**config.mk**
```make
export PLATFORM = asap7
export DESIGN_NAME = uart_rx_frame_collector
export DESIGN_NICKNAME = d
export VERILOG_FILES = /design/src/rtl/uart_rx_frame_collector_pkg.sv /design/src/rtl/uart_rx_frame_collector_frame_buffer.sv /design/src/rtl/uart_rx_frame_collector.sv
export SDC_FILE = /design/constraint.sdc
export NUM_CORES = 1
export LEC_CHECK = 0
export BUFFER_PORTS_ARGS = -buffer_cell BUFx2_ASAP7_75t_R
export CORE_ASPECT_RATIO = 1.5
export CORE_MARGIN = 1.2
export CORE_UTILIZATION = 60
export CORNER = TC
export DETAILED_ROUTE_END_ITERATION = 16
export PLACE_DENSITY = 0.8
export SLEW_MARGIN = 10
export SYNTH_ARGS = -nofsm -noshare
export SYNTH_HDL_FRONTEND = slang
export SYNTH_SLANG_ARGS = --single-unit
```
**constraint.sdc**
```tcl
# times in ps, capacitances in fF
create_clock -name clk -period 520 [get_ports clk]
set_input_delay 156 -clock clk [delete_from_list [all_inputs] [get_ports clk]]
set_output_delay 156 -clock clk [all_outputs]
set_load 2 [all_outputs]
```
**src/rtl/uart_rx_frame_collector_pkg.sv**
```systemverilog
// Shared definitions for the UART receive frame collector: byte width,
// default frame depth and the collector state encoding.
package uart_rx_frame_collector_pkg;

    localparam int UART_DATA_W   = 8;
    localparam int DEFAULT_DEPTH = 16;

    typedef enum logic [1:0] {
        ST_IDLE    = 2'd0,
        ST_COLLECT = 2'd1,
        ST_DRAIN   = 2'd2
    } state_e;

endpackage

```
**src/rtl/uart_rx_frame_collector_frame_buffer.sv**
```systemverilog
// DEPTH x DATA_W byte store: one write port indexed by the fill count and
// one asynchronous read port indexed by the drain pointer.
module uart_rx_frame_collector_frame_buffer
    import uart_rx_frame_collector_pkg::*;
#(
    parameter int DATA_W = UART_DATA_W,
    parameter int DEPTH  = DEFAULT_DEPTH,
    parameter int ADDR_W = $clog2(DEPTH)
) (
    input  logic              clk,
    input  logic              i_wr_en,
    input  logic [ADDR_W-1:0] i_wr_addr,
    input  logic [DATA_W-1:0] i_wr_data,
    input  logic [ADDR_W-1:0] i_rd_addr,
    output logic [DATA_W-1:0] o_rd_data
);

    // Payload storage carries no reset; contents are only read below count.
    logic [DATA_W-1:0] r_mem [DEPTH];

    always_ff @(posedge clk) begin
        if (i_wr_en) begin
            r_mem[i_wr_addr] <= i_wr_data;
        end
    end

    assign o_rd_data = r_mem[i_rd_addr];

endmodule

```
**src/rtl/uart_rx_frame_collector.sv**
```systemverilog
// Gathers UART bytes into a frame, closes it on idle timeout or full buffer,
// and drains it as a valid/ready byte stream with a last marker.
module uart_rx_frame_collector
    import uart_rx_frame_collector_pkg::*;
#(
    parameter int DATA_W = UART_DATA_W,
    parameter int DEPTH  = DEFAULT_DEPTH,
    parameter int LEN_W  = 5
) (
    input  logic              clk,
    input  logic              reset,
    input  logic [DATA_W-1:0] rx_data,
    input  logic              rx_valid,
    input  logic              timer_expired,
    output logic              timer_en,
    output logic              timer_clr,
    output logic [DATA_W-1:0] out_data,
    output logic              out_valid,
    input  logic              out_ready,
    output logic              out_last,
    output logic [LEN_W-1:0]  frame_len,
    output logic              overflow
);

    localparam int ADDR_W = $clog2(DEPTH);
    localparam logic [LEN_W-1:0] FULL_CNT = LEN_W'(DEPTH);

    state_e           r_state;
    state_e           w_state_nxt;
    logic [LEN_W-1:0] r_count;
    logic [LEN_W-1:0] w_count_nxt;
    logic [LEN_W-1:0] r_rd_ptr;
    logic [LEN_W-1:0] w_rd_ptr_nxt;
    logic             r_timer_clr;
    logic             w_timer_clr_nxt;
    logic             r_overflow;
    logic             w_overflow_nxt;
    logic             w_wr_en;
    logic             w_last;
    logic [LEN_W-1:0] w_count_inc;
    logic [DATA_W-1:0] w_rd_data;

    uart_rx_frame_collector_frame_buffer #(
        .DATA_W (DATA_W),
        .DEPTH  (DEPTH),
        .ADDR_W (ADDR_W)
    ) u_frame_buffer (
        .clk       (clk),
        .i_wr_en   (w_wr_en),
        .i_wr_addr (r_count[ADDR_W-1:0]),
        .i_wr_data (rx_data),
        .i_rd_addr (r_rd_ptr[ADDR_W-1:0]),
        .o_rd_data (w_rd_data)
    );

    assign w_count_inc = r_count + LEN_W'(1);
    assign w_last      = (r_state == ST_DRAIN) && (r_rd_ptr == r_count - LEN_W'(1));

    always_comb begin
        w_state_nxt     = r_state;
        w_count_nxt     = r_count;
        w_rd_ptr_nxt    = r_rd_ptr;
        w_timer_clr_nxt = 1'b0;
        w_overflow_nxt  = 1'b0;
        w_wr_en         = 1'b0;
        case (r_state)
            ST_IDLE: begin
                if (rx_valid) begin
                    w_wr_en         = 1'b1;
                    w_count_nxt     = LEN_W'(1);
                    w_timer_clr_nxt = 1'b1;
                    w_state_nxt     = ST_COLLECT;
                end
            end
            ST_COLLECT: begin
                // A fresh byte beats a coincident timeout; a timeout seen while
                // the restart pulse is still out is stale and ignored.
                if (rx_valid) begin
                    w_wr_en         = 1'b1;
                    w_count_nxt     = w_count_inc;
                    w_timer_clr_nxt = 1'b1;
                    if (w_count_inc == FULL_CNT) begin
                        w_state_nxt = ST_DRAIN;
                    end
                end else if (timer_expired && !r_timer_clr) begin
                    w_state_nxt = ST_DRAIN;
                end
            end
            ST_DRAIN: begin
                w_overflow_nxt = rx_valid;
                if (out_ready) begin
                    if (w_last) begin
                        w_state_nxt     = ST_IDLE;
                        w_count_nxt     = '0;
                        w_rd_ptr_nxt    = '0;
                        w_timer_clr_nxt = 1'b1;
                    end else begin
                        w_rd_ptr_nxt = r_rd_ptr + LEN_W'(1);
                    end
                end
            end
            default: begin
                w_state_nxt  = ST_IDLE;
                w_count_nxt  = '0;
                w_rd_ptr_nxt = '0;
            end
        endcase
    end

    always_ff @(posedge clk) begin
        if (!reset) begin
            r_state     <= ST_IDLE;
            r_count     <= '0;
            r_rd_ptr    <= '0;
            r_timer_clr <= 1'b0;
            r_overflow  <= 1'b0;
        end else begin
            r_state     <= w_state_nxt;
            r_count     <= w_count_nxt;
            r_rd_ptr    <= w_rd_ptr_nxt;
            r_timer_clr <= w_timer_clr_nxt;
            r_overflow  <= w_overflow_nxt;
        end
    end

    // Hold the external timer cleared for as long as this block is in reset.
    assign timer_clr = r_timer_clr | ~reset;
    assign timer_en  = (r_state == ST_COLLECT);
    assign out_valid = (r_state == ST_DRAIN);
    assign out_data  = w_rd_data;
    assign out_last  = w_last;
    assign frame_len = (r_state == ST_DRAIN) ? r_count : '0;
    assign overflow  = r_overflow;

endmodule

```
**asap7_excerpts/config.mk**
```make
# Excerpt of asap7/config.mk
# The design's config.mk overrides what is set with ?=.
export DONT_USE_CELLS          = *x1p*_ASAP7* *xp*_ASAP7*
export DONT_USE_CELLS          += SDF* ICG*
export IO_PLACER_H             ?= M4
export IO_PLACER_V             ?= M5
export MIN_ROUTING_LAYER       ?= M2
export MIN_CLK_ROUTING_LAYER   ?= M4
export MAX_ROUTING_LAYER       ?= M7
```
**asap7_excerpts/tech.lef**
```lef
# Excerpt of asap7/lef/asap7_tech_1x_201209.lef
LAYER M1
  TYPE ROUTING ;
  DIRECTION VERTICAL ;
  PITCH 0.036 ;
  WIDTH 0.018 ;
END M1
LAYER M2
  TYPE ROUTING ;
  DIRECTION HORIZONTAL ;
  WIDTH 0.018 ;
  PITCH 0.045 0.036 ;
END M2
LAYER M3
  TYPE ROUTING ;
  DIRECTION VERTICAL ;
  PITCH 0.036 ;
  WIDTH 0.018 ;
END M3
LAYER M4
  TYPE ROUTING ;
  DIRECTION HORIZONTAL ;
  PITCH 0.048 ;
  WIDTH 0.024 ;
END M4
LAYER M5
  TYPE ROUTING ;
  DIRECTION VERTICAL ;
  PITCH 0.048 ;
  WIDTH 0.024 ;
END M5
LAYER M6
  TYPE ROUTING ;
  DIRECTION HORIZONTAL ;
  PITCH 0.064 ;
  WIDTH 0.032 ;
END M6
LAYER M7
  TYPE ROUTING ;
  DIRECTION VERTICAL ;
  PITCH 0.064 ;
  WIDTH 0.032 ;
  TYPE ROUTING ;
  DIRECTION VERTICAL ;
END M7
# Excerpt of asap7/lef/asap7sc7p5t_28_R_1x_220121a.lef
SITE asap7sc7p5t
  CLASS CORE ;
  SIZE 0.054 BY 0.270 ;
END asap7sc7p5t
```
**asap7_excerpts/setRC.tcl**
```tcl
# Excerpt of asap7/setRC.tcl
# kohm/um and fF/um, for estimates until the routed wires are extracted.
set_layer_rc -layer M2 -resistance 4.62311E-02 -capacitance 1.84542E-01
set_layer_rc -layer M3 -resistance 3.63251E-02 -capacitance 1.53955E-01
set_layer_rc -layer M4 -resistance 2.03083E-02 -capacitance 1.89434E-01
set_layer_rc -layer M5 -resistance 1.93005E-02 -capacitance 1.71593E-01
set_layer_rc -layer M6 -resistance 1.18619E-02 -capacitance 1.76146E-01
set_layer_rc -layer M7 -resistance 1.25311E-02 -capacitance 1.47030E-01
set_wire_rc -signal -resistance 3.23151E-02 -capacitance 1.73323E-01
set_wire_rc -clock -resistance 5.13971E-02 -capacitance 1.44549E-01
```
**asap7_excerpts/cells.lib**
```liberty
/* An excerpt, not the whole library; the values are those that the flow read. Cells: for some kinds
   of gate, the type with the most total area after synthesis of the first run. It also covers part
   of the worst setup path after synthesis of the first run. Delay tables are given for some arcs of
   that path, cut to the rows and columns near its slews and loads. Where several tables fit an
   arc's edges, the slowest sets its delay; tables that set no delay on this path are left out.
   Further tables are examples, with their first few index points only. Units and nominal
   conditions, the same in each file, are given once. Everything else is left out. */
/* asap7/lib/NLDM/asap7sc7p5t_AO_RVT_TT_nldm_211120.lib.gz */
library (asap7sc7p5t_AO_RVT_TT_nldm_211120) {
  delay_model : table_lookup;
  capacitive_load_unit (1,ff);
  leakage_power_unit : "1pW";
  time_unit : "1ps";
  voltage_unit : "1V";
  nom_temperature : 25;
  nom_voltage : 0.7;
  operating_conditions (PVT_0P7V_25C) {
    process : 1;
    temperature : 25;
    voltage : 0.7;
  }
  lu_table_template (delay_template_7x7_x1) {
    variable_1 : input_net_transition;
    variable_2 : total_output_net_capacitance;
  }
  cell (AO21x1_ASAP7_75t_R) {
    area : 0.08748;
    leakage_power () {
      value : 121.333;
    }
    pin (Y) {
      direction : output;
      function : "(A1 * A2) + (B)";
      timing () {
        related_pin : "B";
        timing_sense : positive_unate;
        timing_type : combinational;
        when : "(!A1 * A2)";
        cell_fall (delay_template_7x7_x1) {
          index_1 ("5, 10, 20");
          index_2 ("1.44, 2.88, 5.76");
          values ( \
            "23.8612, 29.1279, 38.7999", \
            "25.1099, 30.3734, 40.0511", \
            "27.6486, 32.9208, 42.6057" \
          );
        }
      }
    }
    pin (A1) {
      direction : input;
      capacitance : 0.556025;
    }
    pin (A2) {
      direction : input;
      capacitance : 0.57002;
    }
    pin (B) {
      direction : input;
      capacitance : 0.570737;
    }
  }
}
/* asap7/lib/NLDM/asap7sc7p5t_INVBUF_RVT_TT_nldm_220122.lib.gz */
library (asap7sc7p5t_INVBUF_RVT_TT_nldm_211120) {
  lu_table_template (delay_template_7x7_x1) {
    variable_1 : input_net_transition;
    variable_2 : total_output_net_capacitance;
  }
  cell (BUFx2_ASAP7_75t_R) {
    area : 0.0729;
    pin (Y) {
      direction : output;
      function : "A";
      timing () {
        related_pin : "A";
        timing_sense : positive_unate;
        timing_type : combinational;
        cell_rise (delay_template_7x7_x1) {
          index_1 ("20, 40, 80");
          index_2 ("5.76, 11.52");
          values ( \
            "31.5351, 43.0399", \
            "37.1229, 48.6769", \
            "44.615, 56.2311" \
          );
        }
      }
    }
    pin (A) {
      direction : input;
      capacitance : 0.534279;
    }
  }
}
/* asap7/lib/NLDM/asap7sc7p5t_OA_RVT_TT_nldm_211120.lib.gz */
library (asap7sc7p5t_OA_RVT_TT_nldm_211120) {
  lu_table_template (delay_template_7x7_x1) {
    variable_1 : input_net_transition;
    variable_2 : total_output_net_capacitance;
  }
  cell (OA211x2_ASAP7_75t_R) {
    area : 0.11664;
    pin (Y) {
      direction : output;
      function : "(A1 * B * C) + (A2 * B * C)";
      timing () {
        related_pin : "B";
        timing_sense : positive_unate;
        timing_type : combinational;
        when : "(A1 * A2 * C)";
        cell_fall (delay_template_7x7_x1) {
          index_1 ("10, 20, 40");
          index_2 ("1.44, 2.88, 5.76");
          values ( \
            "36.8354, 40.8781, 47.2683", \
            "40.1358, 44.159, 50.5925", \
            "47.7278, 51.6978, 58.1822" \
          );
        }
      }
    }
    pin (A1) {
      direction : input;
      capacitance : 0.488092;
    }
    pin (A2) {
      direction : input;
      capacitance : 0.516908;
    }
    pin (B) {
      direction : input;
      capacitance : 0.393812;
    }
    pin (C) {
      direction : input;
      capacitance : 0.404454;
    }
  }
}
/* asap7/lib/NLDM/asap7sc7p5t_SEQ_RVT_TT_nldm_220123.lib */
library (asap7sc7p5t_SEQ_RVT_TT_nldm_220123) {
  lu_table_template (delay_template_7x7) {
    variable_1 : input_net_transition;
    variable_2 : total_output_net_capacitance;
  }
  power_lut_template (passive_power_template_7x1) {
    variable_1 : input_transition_time;
  }
  cell (DFFHQNx1_ASAP7_75t_R) {
    area : 0.2916;
    leakage_power () {
      value : 229.737;
    }
    pin (QN) {
      direction : output;
      function : "IQN";
      timing () {
        related_pin : "CLK";
        timing_sense : non_unate;
        timing_type : rising_edge;
        cell_rise (delay_template_7x7) {
          index_1 ("5, 10, 20");
          index_2 ("0.72, 1.44, 2.88");
          values ( \
            "46.8856, 51.7585, 59.6949", \
            "48.6113, 53.4897, 61.4278", \
            "51.8696, 56.7494, 64.6866" \
          );
        }
      }
    }
    pin (CLK) {
      direction : input;
      capacitance : 0.474736;
      internal_power () {
        when : "(!D * !QN)";
        fall_power (passive_power_template_7x1) {
          index_1 ("5, 10, 20");
          values ( \
            "0.573837, 0.570405, 0.564506" \
          );
        }
      }
    }
    pin (D) {
      direction : input;
      capacitance : 0.558822;
    }
    ff (IQN,IQNN) {
      clocked_on : "CLK";
      next_state : "!D";
    }
  }
}
/* asap7/lib/NLDM/asap7sc7p5t_SIMPLE_RVT_TT_nldm_211120.lib.gz */
library (asap7sc7p5t_SIMPLE_RVT_TT_nldm_211120) {
  lu_table_template (delay_template_7x7_x1) {
    variable_1 : input_net_transition;
    variable_2 : total_output_net_capacitance;
  }
  cell (AND3x1_ASAP7_75t_R) {
    area : 0.08748;
    pin (Y) {
      direction : output;
      function : "(A * B * C)";
      timing () {
        related_pin : "C";
        timing_sense : positive_unate;
        timing_type : combinational;
        cell_fall (delay_template_7x7_x1) {
          index_1 ("10, 20");
          index_2 ("0.72, 1.44");
          values ( \
            "17.0598, 19.7513", \
            "20.4921, 23.1757" \
          );
        }
      }
    }
    pin (A) {
      direction : input;
      capacitance : 0.589755;
    }
    pin (B) {
      direction : input;
      capacitance : 0.553015;
    }
    pin (C) {
      direction : input;
      capacitance : 0.55229;
    }
  }
  cell (NAND2x1_ASAP7_75t_R) {
    area : 0.08748;
    leakage_power () {
      value : 91.2355;
    }
    pin (Y) {
      direction : output;
      function : "(!A) + (!B)";
      timing () {
        related_pin : "B";
        timing_sense : negative_unate;
        timing_type : combinational;
        cell_fall (delay_template_7x7_x1) {
          index_1 ("40, 80");
          index_2 ("0.72, 1.44, 2.88");
          values ( \
            "12.9037, 16.8992, 23.1671", \
            "15.9811, 21.3879, 30.0204" \
          );
        }
      }
    }
    pin (A) {
      direction : input;
      capacitance : 0.990183;
    }
    pin (B) {
      direction : input;
      capacitance : 0.990331;
    }
  }
  cell (OR3x1_ASAP7_75t_R) {
    area : 0.08748;
    pin (Y) {
      direction : output;
      function : "(A) + (B) + (C)";
      timing () {
        related_pin : "C";
        timing_sense : positive_unate;
        timing_type : combinational;
        cell_fall (delay_template_7x7_x1) {
          index_1 ("10, 20");
          index_2 ("0.72, 1.44, 2.88");
          values ( \
            "29.074, 32.6708, 38.621", \
            "31.1625, 34.7543, 40.6799" \
          );
        }
      }
    }
    pin (A) {
      direction : input;
      capacitance : 0.591509;
    }
    pin (B) {
      direction : input;
      capacitance : 0.553062;
    }
    pin (C) {
      direction : input;
      capacitance : 0.553348;
    }
  }
}
```
# The excerpt's cells in the synthesized netlist of the first run
[synth_cell_usage]
columns = ["lib_cell", "n", "total_area_um2"]
rows = [
  ["DFFHQNx1", 146, 42.574],
  ["NAND2x1", 124, 10.848],
  ["AO21x1", 96, 8.398],
  ["OA211x2", 58, 6.765],
  ["BUFx2", 63, 4.593],
  ["AND3x1", 29, 2.537],
  ["OR3x1", 29, 2.537],
  ["types not in the excerpt (24)", 281, 24.611],
  ["total", 826, 102.862],
]

# Worst setup path after synthesis of the first run, arc by arc
# Ideal clock, no wire load.
[synth_launch]
path_type = "flip-flop to output port"
launch_clk_at_ps = 0.0
[synth_arcs]
columns = ["lib_cell", "pins", "edges", "in_slew_ps", "load_fF", "arc_delay_ps"]
rows = [
  ["DFFHQNx1", "CLK->QN", "rise->rise", 0.0, 2.22, 54.3],
  ["BUFx2", "A->Y", "rise->rise", 31.5, 6.25, 35.7],
  ["BUFx2", "A->Y", "rise->rise", 31.3, 9.89, 43.0],
  ["NAND2x1", "B->Y", "rise->fall", 46.9, 0.39, 11.5],
  ["OA211x2", "B->Y", "fall->fall", 13.6, 0.55, 35.5],
  ["OR3x1", "C->Y", "fall->fall", 12.5, 0.54, 28.7],
  ["AND3x1", "C->Y", "fall->fall", 10.9, 0.57, 16.8],
  ["AO21x1", "B->Y", "fall->fall", 7.5, 2.00, 26.5],
]
[synth_path_end]
arrival_ps = 252.1
required_time_ps = 364.0
path_slack_ps = 111.9

==> impl_metrics.csv, run 1 <==
group,metric,value,unit
floorplan,fp-row-count,58,
route,drt_pass1_iterations,4,
sta,setup_violations,0,
floorplan,initial_core_util,0.617,
yosys,syn_inst,826,
global_route,grt_pass1_wl,3170,um
run_status,status,"complete, no violations",
setup_path,cp_data_required_time,364,ps
clock_network,cts_made_buffers,17,
clock_network,cts_root_buf,"BUFx4",
placement,dp.cells,909,
route,wl_per_cell,2.18,um
clock_network,cts_tree,"done",
cells_and_area,synthToLayoutAreaGrowth,8.58,%
placement,io_buffers,30,
pwr,clock_power_share,0.442,
setup_path,r2r_start,"r_state[1]",
pwr,p_comb_frac,0.107,
floorplan,ioPinCount,31,
route,ant_nets,0,
setup_path,crit_family,"flip-flops",
cells_and_area,fin_nets,831,
yosys,synth_ff_type,"DFFHQNx1",
pwr,seqPwrFrac,0.452,
sta,finClkSkew,5.51,ps
pwr,p_per_area,7650,mW/mm2
setup_path,rrSetupSlack,168,ps
setup_path,arrival,357,ps
placement,routabilityCongestion,0.587,
global_route,grt_max_degree,54,
sta,min_period,513,ps
yosys,ys_warn_count,1,
hold_path,min_path_type,"register to register",
hold_path,hp-start,"u_frame_buffer.r_mem[9][7]",
global_route,grt_pass1_vias,6294,
placement,placed_area,104,um2
route,via_per_inst,7.46,
setup_path,endpoint,"out_data[4]",
clock_network,cts_hold_buf,0,
pwr,power_leakage,113,nW
setup_path,path_max_fanout,26,
cells_and_area,fin_cells,947,
clock_network,h-tree-depth,4,
setup_path,crit_chain,"BUFx6f -> BUFx10 -> OA211x2 -> OR3x1 -> OA21x2 -> AO21x1 -> BUFx2",
floorplan,die-area,241,um2
setup_path,cp.depth,7,
setup_path,r2r_cells,5,
sta,maxSlewHeadroom,0.498,
setup_path,r2r_end,"u_frame_buffer.r_mem[2][4]",
sta,timing.fmax,1.95,GHz
pwr,power_switching,194,uW
pwr,intPower,660,uW
pwr,ir_drop,5.52,mV
route,finalWirelength,2070,um
global_route,grt_usage,0.103,
cells_and_area,fin_area,112,um2
clock_network,clk_pin_slew,16,ps
pwr,p_sw_frac,0.227,
sta,maxSlewViolCount,0,
cells_and_area,antenna_cells,0,
setup_path,worstSetupEndpointType,"output port",
yosys,yosysSeqAreaShare,0.414,
setup_path,critPathKind,"register to output port",
setup_path,worst_path_largest_cell_delay,80,ps
global_route,grt_overflow,0,
yosys,async_flop_share,0,
clock_network,clock_latency,85,ps
sta,period_share,0.987,
setup_path,cpMaxStageDelayCell,"DFFHQNx3",
clock_network,numClockSinks,146,
sta,hold_viol_final,0,
yosys,ys_ff_latch,146,
yosys,syn_nets,839,
floorplan,die_h,18.4,um
sta,rsz0062_at_grt,"true",
setup_path,critical_path_buf_inv_count,3,
route,via_count,7067,
yosys,syn_area_per_cell,0.125,um2
placement,dp_hpwl,1380,um
yosys,synth_area,103,um2
sta,worst_slew_pin_slew,161,ps
floorplan,die_x,13.1,um
route,drt_iter0_markers,114,
clock_network,cts_buffer_depth,2,
yosys,synth_cell_type_count,31,
setup_path,cp-start-kind,"register",
route,drc,0,
cells_and_area,drive_gt1_frac,0.300,
cells_and_area,fillCellCount,829,
floorplan,core_area,167,um2
run,max_cap_viol_count,0,
synthesized netlist by cell type (all sizes together), types with 9 or more instances:
| master | instances | area [um2] |
|---|---|---|
| OR3 | 29 | 2.54 |
| OR2 | 9 | 0.787 |
| BUF | 68 | 5.15 |
| OAI21 | 10 | 1.17 |
| AND3 | 30 | 2.64 |
| AO21 | 96 | 8.40 |
| AND2 | 10 | 0.933 |
| OA211 | 58 | 6.77 |
| INV | 72 | 3.18 |
| DFFHQN | 146 | 42.6 |
| NAND2 | 124 | 10.8 |
| NOR2 | 63 | 5.51 |
| OA21 | 81 | 8.27 |
metrics by stage:
step / utilization / setup slack (ps) / power (mW) / setup TNS [ps] / hold slack [ps]
after global routing: 0.670 / -3.70 / 0.871 / -7.19 / 67.7
after detailed placement: 0.623 / 73.6 / 0.485 / 0 / 65.3
final: 0.670 / 6.52 / 0.854 / 0 / 65.7
after global placement: 0.623 / 73.9 / 0.484 / 0 / 64.9
after floorplan: - / 112 / 0.471 / 0 / 63.6
after CTS: 0.662 / 0.538 / 0.854 / 0 / 65.8
metal layers:
layer,vias up,global-route usage,wire [um]
M2,3881,0.230,729
M4,36,0.0285,200
M1,2745,-,-
M3,405,0.219,1100
M6,0,0,0
M5,0,0.0229,34
M7,-,0,0
repair_timing:
| action | 4_1_cts | 5_1_grt |
|---|---|---|
| endpoints found under the hold margin | 0 | 0 |
| gates resized for setup | 3 | 17 |
| setup endpoints to repair | 8 | 9 |
| pin swaps | 0 | 0 |
| setup buffers | 0 | 3 |
| gates cloned | 0 | 3 |
layout by cell type (no fill, tap or decap), types with 2 or more instances in the layout:
| cell type | n |
|---|---|
| AND2x2 | 9 |
| NOR2x1 | 63 |
| AND4x1 | 5 |
| OR5x1 | 5 |
| INVx3 | 4 |
| OR4x1 | 3 |
| BUFx16f | 2 |
| BUFx2 | 31 |
| AND3x1 | 29 |
| NAND2x1 | 124 |
| OR2x2 | 9 |
| BUFx4f | 2 |
| OA21x2 | 81 |
| OR3x1 | 29 |
| DFFHQNx2 | 2 |
| BUFx6f | 3 |
| INVx5 | 2 |
| XOR2x2 | 3 |
| BUFx24 | 4 |
| OA211x2 | 58 |
| BUFx10 | 20 |
| OAI21x1 | 10 |
| INVx2 | 3 |
| XNOR2x2 | 4 |
| INVx1 | 68 |
| AO21x1 | 96 |
| BUFx3 | 3 |
| DFFHQNx1 | 143 |
| AO32x1 | 3 |
worst min-delay path by stage:
stage | endpoint | cells after the start | slack, ps
after detailed placement | u_frame_buffer.r_mem[9][1] | 2 | 65
after global routing | u_frame_buffer.r_mem[9][5] | 2 | 68
after global placement | u_frame_buffer.r_mem[5][2] | 2 | 65
after floorplan | u_frame_buffer.r_mem[5][1] | 2 | 64
final | u_frame_buffer.r_mem[9][7] | 2 | 66
after CTS | u_frame_buffer.r_mem[9][7] | 2 | 66
worst min-delay path, cell delays in order (launching register included):
cell and delay, ps:
DFFHQNx1 53, NAND2x1 11, OA21x2 16
power groups by stage:
stage / registers (mW) / clock network, mW / logic [mW]
after floorplan: 0.393 / 0 / 0.0783
after global placement: 0.395 / 0 / 0.0891
after detailed placement: 0.396 / 0 / 0.0896
after CTS: 0.386 / 0.378 / 0.0900
after global routing: 0.387 / 0.389 / 0.0956
final: 0.386 / 0.377 / 0.0910
flip-flops by register name, indices dropped and copies added (netlist names), named ones only:
name / count
overflow: 1
r_rd_ptr: 5
r_state: 2
r_count: 5
r_timer_clr: 1
u_frame_buffer.r_mem: 128
cell families (layout without fill, tap and decap cells):
group / count (synthesis) / after routing / synth area share
AND/OR/NAND/NOR: 280 / 280 / 0.243
flip-flops: 146 / 146 / 0.414
XOR/XNOR: 8 / 8 / 0.0126
AO/OA/AOI/OAI: 252 / 252 / 0.250
buffers and inverters: 140 / 145 / 0.0809
cell type report:
| type | instances | area (um2) | share of cell area |
|---|---|---|---|
| well taps | 116 | 3.38 | 0.0303 |
| clock inverters | 6 | 0.539 | 0.00483 |
| multi-input cells | 540 | 52.0 | 0.465 |
| clock buffers | 26 | 5.83 | 0.0522 |
| repair buffers | 41 | 4.11 | 0.0368 |
| inverters | 72 | 3.22 | 0.0289 |
| flip-flops and latches | 146 | 42.6 | 0.382 |
Power figures use the tool's default switching activity.
==> run 2: changes to the inputs <==
--- a/config.mk
+++ b/config.mk
@@ -5,6 +5,7 @@
 export SDC_FILE = /design/constraint.sdc
 export NUM_CORES = 1
 export LEC_CHECK = 0
+export ABC_CLOCK_PERIOD_IN_PS = 475
 export BUFFER_PORTS_ARGS = -buffer_cell BUFx2_ASAP7_75t_R
 export CORE_ASPECT_RATIO = 1.5
 export CORE_MARGIN = 1.2
==> constraint.sdc (replaced) <==
# times in ps, capacitances in fF
create_clock -name clk -period 475 [get_ports clk]
set_input_delay 142.5 -clock clk [delete_from_list [all_inputs] [get_ports clk]]
set_output_delay 142.5 -clock clk [all_outputs]
set_load 2 [all_outputs]
==> run 2 against run 1 <==
  * Cell area increased by 1.7%
  * Non-clock buffer count increased by 15
  * Critical path depth unchanged
  * Sequential share of layout area down 0.63 points
  * Combinational power is 14% higher
  * Count of clock-buffer cells in the layout rose by 4
  * Hold slack got worse by 0.066 ps
  * Critical path type unchanged
  * Wire length grew 4.2%
  * Via count increased by 0.95%
  * Global-route usage increased by 0.43 points
  * The flow now finishes with violations (setup timing)
  * Clock power is 10% higher
  * Sequential power is 9.3% higher
==> impl_metrics.csv, run 2 (synthesis gave the netlist of run 1 again) <==
group,metric,value,unit
pwr,p_per_area,8290,mW/mm2
clock_network,h-tree-depth,4,
global_route,grt_usage,0.107,
setup_path,endpoint,"out_data[6]",
route,dr_wl_m4,209,um
sta,fin_ws,-18.8,ps
cells_and_area,top_register,"u_frame_buffer.r_mem",
setup_path,path_max_fanout,28,
setup_path,r2r_cells,7,
setup_path,r2r_end,"u_frame_buffer.r_mem[10][4]",
cells_and_area,antenna_cells,0,
pwr,power_leakage,117,nW
placement,dp_hpwl,1410,um
route,drt_iter0_markers,192,
clock_network,clk_pin_slew,15,ps
floorplan,initial_core_util,0.617,
floorplan,fp-row-count,58,
hold_path,min_path_type,"register to register",
global_route,grt_max_degree,51,
clock_network,cts_buffer_depth,2,
sta,rsz0062_at_grt,"true",
sta,period_share,1.04,
sta,maxSlewHeadroom,0.482,
setup_path,rrSetupSlack,138,ps
floorplan,ioPinCount,31,
sta,setup_violations,8,
route,via_count,7134,
run_status,violations,"setup timing",
global_route,grt_pass1_wl,3330,um
cells_and_area,fillCellCount,829,
sta,min_period,494,ps
route,via_per_inst,7.42,
route,m2Wirelength,768,um
cells_and_area,top_regs,"u_frame_buffer.r_mem (128), r_count (5), r_rd_ptr (5)",
clock_network,cts_tree,"done",
floorplan,die-area,241,um2
cells_and_area,fin_area,114,um2
pwr,ir_drop,4.62,mV
cells_and_area,largest_reg_flops,128,
global_route,grt_overflow,0,
floorplan,die_h,18.4,um
run_status,status,"finished, violations left",
sta,hold_viol_final,0,
placement,pre_cts_ws,57.8,ps
cells_and_area,multiInputGateArea,52.0,um2
route,wl_per_cell,2.24,um
clock_network,numClockSinks,146,
cells_and_area,ff_latch_area,42.7,um2
sta,worst_slew_pin_slew,166,ps
route,finalWirelength,2160,um
cells_and_area,mostFrequentLayoutCells,"DFFHQNx1 (141), NAND2x1 (124), AO21x1 (96), OA21x2 (81), INVx1 (68)",
cells_and_area,final_common_cell,"DFFHQNx1",
clock_network,clock_latency,85,ps
global_route,grt_pass1_vias,6606,
run,max_cap_viol_count,0,
placement,placed_area,104,um2
setup_path,cp-start-kind,"register",
sta,maxSlewViolCount,0,
setup_path,cp_data_required_time,333,ps
setup_path,critPathKind,"register to output port",
route,drt_pass1_iterations,4,
placement,io_buffers,30,
route,drc,0,
cells_and_area,fin_nets,846,
cells_and_area,utilization,0.682,
route,ant_nets,0,
route,wl_m3,1160,um
clock_network,cts_made_buffers,17,
setup_path,r2r_start,"r_count[1]",
clock_network,cts_root_buf,"BUFx4",
placement,routabilityCongestion,0.568,
cells_and_area,drive_gt1_frac,0.314,
setup_path,worstSetupEndpointType,"output port",
floorplan,die_x,13.1,um
floorplan,core_area,167,um2
sta,hold_ws,65.7,ps
cells_and_area,synthToLayoutAreaGrowth,10.5,%
sta,timing.fmax,2.02,GHz
setup_path,arrival,351,ps
pwr,finalPower,942,uW
sta,finClkSkew,5.37,ps
[run 2: cell count changes in the layout (fill, tap and decap cells not counted)]
cell,before,now
BUFx3,3,19
BUFx4f,2,7
BUFx12f,0,4
BUFx2,31,27
DFFHQNx1,143,141
DFFHQNx2,2,4
INVx5,2,0
BUFx10,20,19
BUFx4,1,2
BUFx6f,3,2
BUFx8,1,0
INVx3,4,3
INVx6,1,0
[run 2: area by class of cell]
class | count | area share
repair buffers | 56 | 0.0529
inverters | 72 | 0.0284
clock inverters | 2 | 0.00128
flip-flops and latches | 146 | 0.375
clock buffers | 30 | 0.0550
well taps | 116 | 0.0298
multi-input cells | 540 | 0.457
[run 2: where the power goes]
part | switching, mW | internal (mW) | total, mW
combinational | 0.0457 | 0.0586 | 0.104
clock | 0.143 | 0.273 | 0.416
sequential | 0.0193 | 0.402 | 0.422
[run 2: routing by layer]
layer | vias up | GRT usage | part of all wire
M1 | 2775 | - | -
M2 | 3899 | 0.239 | 0.36
M3 | 436 | 0.233 | 0.54
M4 | 24 | 0.0258 | 0.097
M5 | 0 | 0.0216 | 0.0097
M6 | 0 | 0 | 0
M7 | - | 0 | 0
[run 2: what timing repair did]
item	in CTS	in global routing
pin swaps	1	2
hold buffers	0	0
resized for setup	28	5
setup endpoints to repair	9	9
setup buffers	4	5
gates cloned	4	3
[run 2: worst min-delay path by stage]
stage | from | endpoint | slack [ps] | cells past startpoint
final | u_frame_buffer.r_mem[5][2] | u_frame_buffer.r_mem[5][2] | 66 | 2
after global routing | u_frame_buffer.r_mem[5][2] | u_frame_buffer.r_mem[5][2] | 67 | 2
after CTS | u_frame_buffer.r_mem[5][2] | u_frame_buffer.r_mem[5][2] | 65 | 2
after detailed placement | u_frame_buffer.r_mem[5][2] | u_frame_buffer.r_mem[5][2] | 65 | 2
after global placement | u_frame_buffer.r_mem[9][2] | u_frame_buffer.r_mem[9][2] | 65 | 2
after floorplan | u_frame_buffer.r_mem[5][1] | u_frame_buffer.r_mem[5][1] | 64 | 2
[run 2: worst max-delay path: stages (launching register included)]
cell      delay [ps]
DFFHQNx3          74
BUFx6f            30
BUFx12f           27
OA211x2           36
OR3x1             33
OA21x2            21
AO21x1            21
BUFx2             22
[run 2: metrics by stage]
stage	cells	TNS (ps)
2_1_floorplan	826	0
3_3_place_gp	914	0
3_5_place_dp	914	0
4_1_cts	954	-106
5_1_grt	962	-211
6_report	962	-138
==> run 3: changes to the inputs <==
==> constraint.sdc (replaced) <==
# times in ps, capacitances in fF
create_clock -name clk -period 475 [get_ports clk]
set_input_delay 95 -clock clk [delete_from_list [all_inputs] [get_ports clk]]
set_output_delay 95 -clock clk [all_outputs]
set_load 2 [all_outputs]
==> run 3 against run 2 <==
  * The run now ends clean
  * Flip-flop and latch count unchanged
  * Sequential share of layout area grew 0.95 points
  * Global-route usage fell by 0.26 points
  * Worst setup slack improved by 26 ps
  * Die area did not move
  * Via count shrank 1.3%
  * Count of clock-buffer cells in the layout fell by 2
  * Non-clock buffer count down 22
==> impl_metrics.csv, run 3 (synthesis gave the netlist of run 1 again) <==
group,metric,value,unit
setup_path,arrival,373,ps
placement,routabilityCongestion,0.592,
floorplan,die-area,241,um2
floorplan,core_area,167,um2
global_route,grt_overflow,0,
cells_and_area,fin_nets,824,
pwr,ir_drop,4.45,mV
sta,setup_violations,0,
clock_network,clock_latency,85,ps
sta,maxSlewViolCount,0,
setup_path,critPathKind,"register to output port",
clock_network,cts_tree,"done",
placement,dp_hpwl,1420,um
floorplan,ioPinCount,31,
global_route,grt_max_degree,103,
floorplan,initial_core_util,0.617,
run_status,status,"complete, no violations",
sta,rsz0062_at_grt,"false",
route,ant_nets,0,
clock_network,numClockSinks,146,
clock_network,cts_buffer_depth,2,
route,drt_iter0_markers,130,
sta,fin_setup_tns,0,ps
route,drc,0,
clock_network,clk_pin_slew,16,ps
setup_path,worstSetupEndpointType,"output port",
pwr,power_leakage,109,nW
cells_and_area,largest_reg_flops,128,
hold_path,min_path_type,"input port to register",
floorplan,die_x,13.1,um
sta,worst_slew_pin_slew,171,ps
setup_path,cp_data_required_time,380,ps
sta,timing.fmax,2.14,GHz
route,via_per_inst,7.49,
cells_and_area,mostFrequentLayoutCells,"DFFHQNx1 (145), NAND2x1 (124), AO21x1 (96), OA21x2 (81), INVx1 (68)",
cells_and_area,drive_gt1_frac,0.291,
cells_and_area,top_register,"u_frame_buffer.r_mem",
pwr,p_per_area,8660,mW/mm2
route,drt_pass1_iterations,4,
clock_network,h-tree-depth,4,
route,via_count,7041,
cells_and_area,ff_latch_area,42.6,um2
route,finalWirelength,2080,um
cells_and_area,synthToLayoutAreaGrowth,7.61,%
clock_network,cts_made_buffers,17,
sta,period_share,0.985,
route,wl_per_cell,2.22,um
sta,maxSlewHeadroom,0.467,
setup_path,cp-start-kind,"register",
cells_and_area,multiInputGateArea,52.0,um2
setup_path,path_max_fanout,102,
clock_network,cts_root_buf,"BUFx4",
clock_network,postCtsSetupBuffers,0,
run,max_cap_viol_count,0,
cells_and_area,final_common_cell,"DFFHQNx1",
floorplan,fp-row-count,58,
global_route,grt_usage,0.105,
global_route,grt_pass1_wl,3220,um
cells_and_area,antenna_cells,0,
placement,io_buffers,30,
sta,hold_viol_final,0,
sta,finClkSkew,6.48,ps
pwr,finalPower,959,uW
floorplan,die_h,18.4,um
cells_and_area,fillCellCount,831,
cells_and_area,top_regs,"u_frame_buffer.r_mem (128), r_count (5), r_rd_ptr (5)",
global_route,grt_pass1_vias,6420,
sta,min_period,468,ps
## run 3: metal layers
layer | GRT usage | up-vias | wire length (um)
M7 | 0 | - | 0
M4 | 0.0274 | 46 | 197
M3 | 0.228 | 416 | 1130
M2 | 0.222 | 3847 | 705
M6 | 0 | 0 | 0
M5 | 0.0298 | 0 | 55
M1 | - | 2732 | -
## run 3: repair_timing
item,4_1_cts,5_1_grt
hold buffers,0,0
gates resized for setup,0,5
setup endpoints to repair,0,8
## run 3: final timing paths
path / slack [ps] / end / startpoint / cells past startpoint
min reg2reg: 66 / u_frame_buffer.r_mem[5][3] / u_frame_buffer.r_mem[5][3] / 2
max: 7 / out_data[6] / register / 6
min: 37 / overflow / rx_valid / 2
max reg2reg: 112 / u_frame_buffer.r_mem[9][5] / r_count[0] / 5
## run 3: critical path, cell delays in order (launching register included)
cell	delay, ps
DFFHQNx3	76
BUFx12f	42
OA211x2	60
OR3x1	30
AND3x1	20
AO21x1	23
BUFx2	22
## run 3: power by group
part / leakage (nW) / switching (mW) / internal (mW)
logic: 67.0 / 0.0432 / 0.0556
clock network: 10.2 / 0.150 / 0.288
registers: 31.8 / 0.0201 / 0.402
## run 3: layout make-up
class | instances | share of cell area
tap | 116 | 0.0306
multi-input combinational | 540 | 0.469
sequential | 146 | 0.385
clock buffer | 28 | 0.0577
inverter | 72 | 0.0290
clock inverter | 4 | 0.00369
timing repair buffer | 34 | 0.0248
## run 3: metrics by stage
stage	hold WS, ps	area [um2]	worst slack (ps)	utilization	cells
after floorplan	63.6	103	128	-	826
after global placement	65.0	104	96.9	0.623	908
after detailed placement	65.6	104	96.2	0.623	908
after CTS	35.8	111	5.38	0.664	940
after global routing	32.6	111	1.63	0.664	940
final	37.0	111	7.16	0.664	940
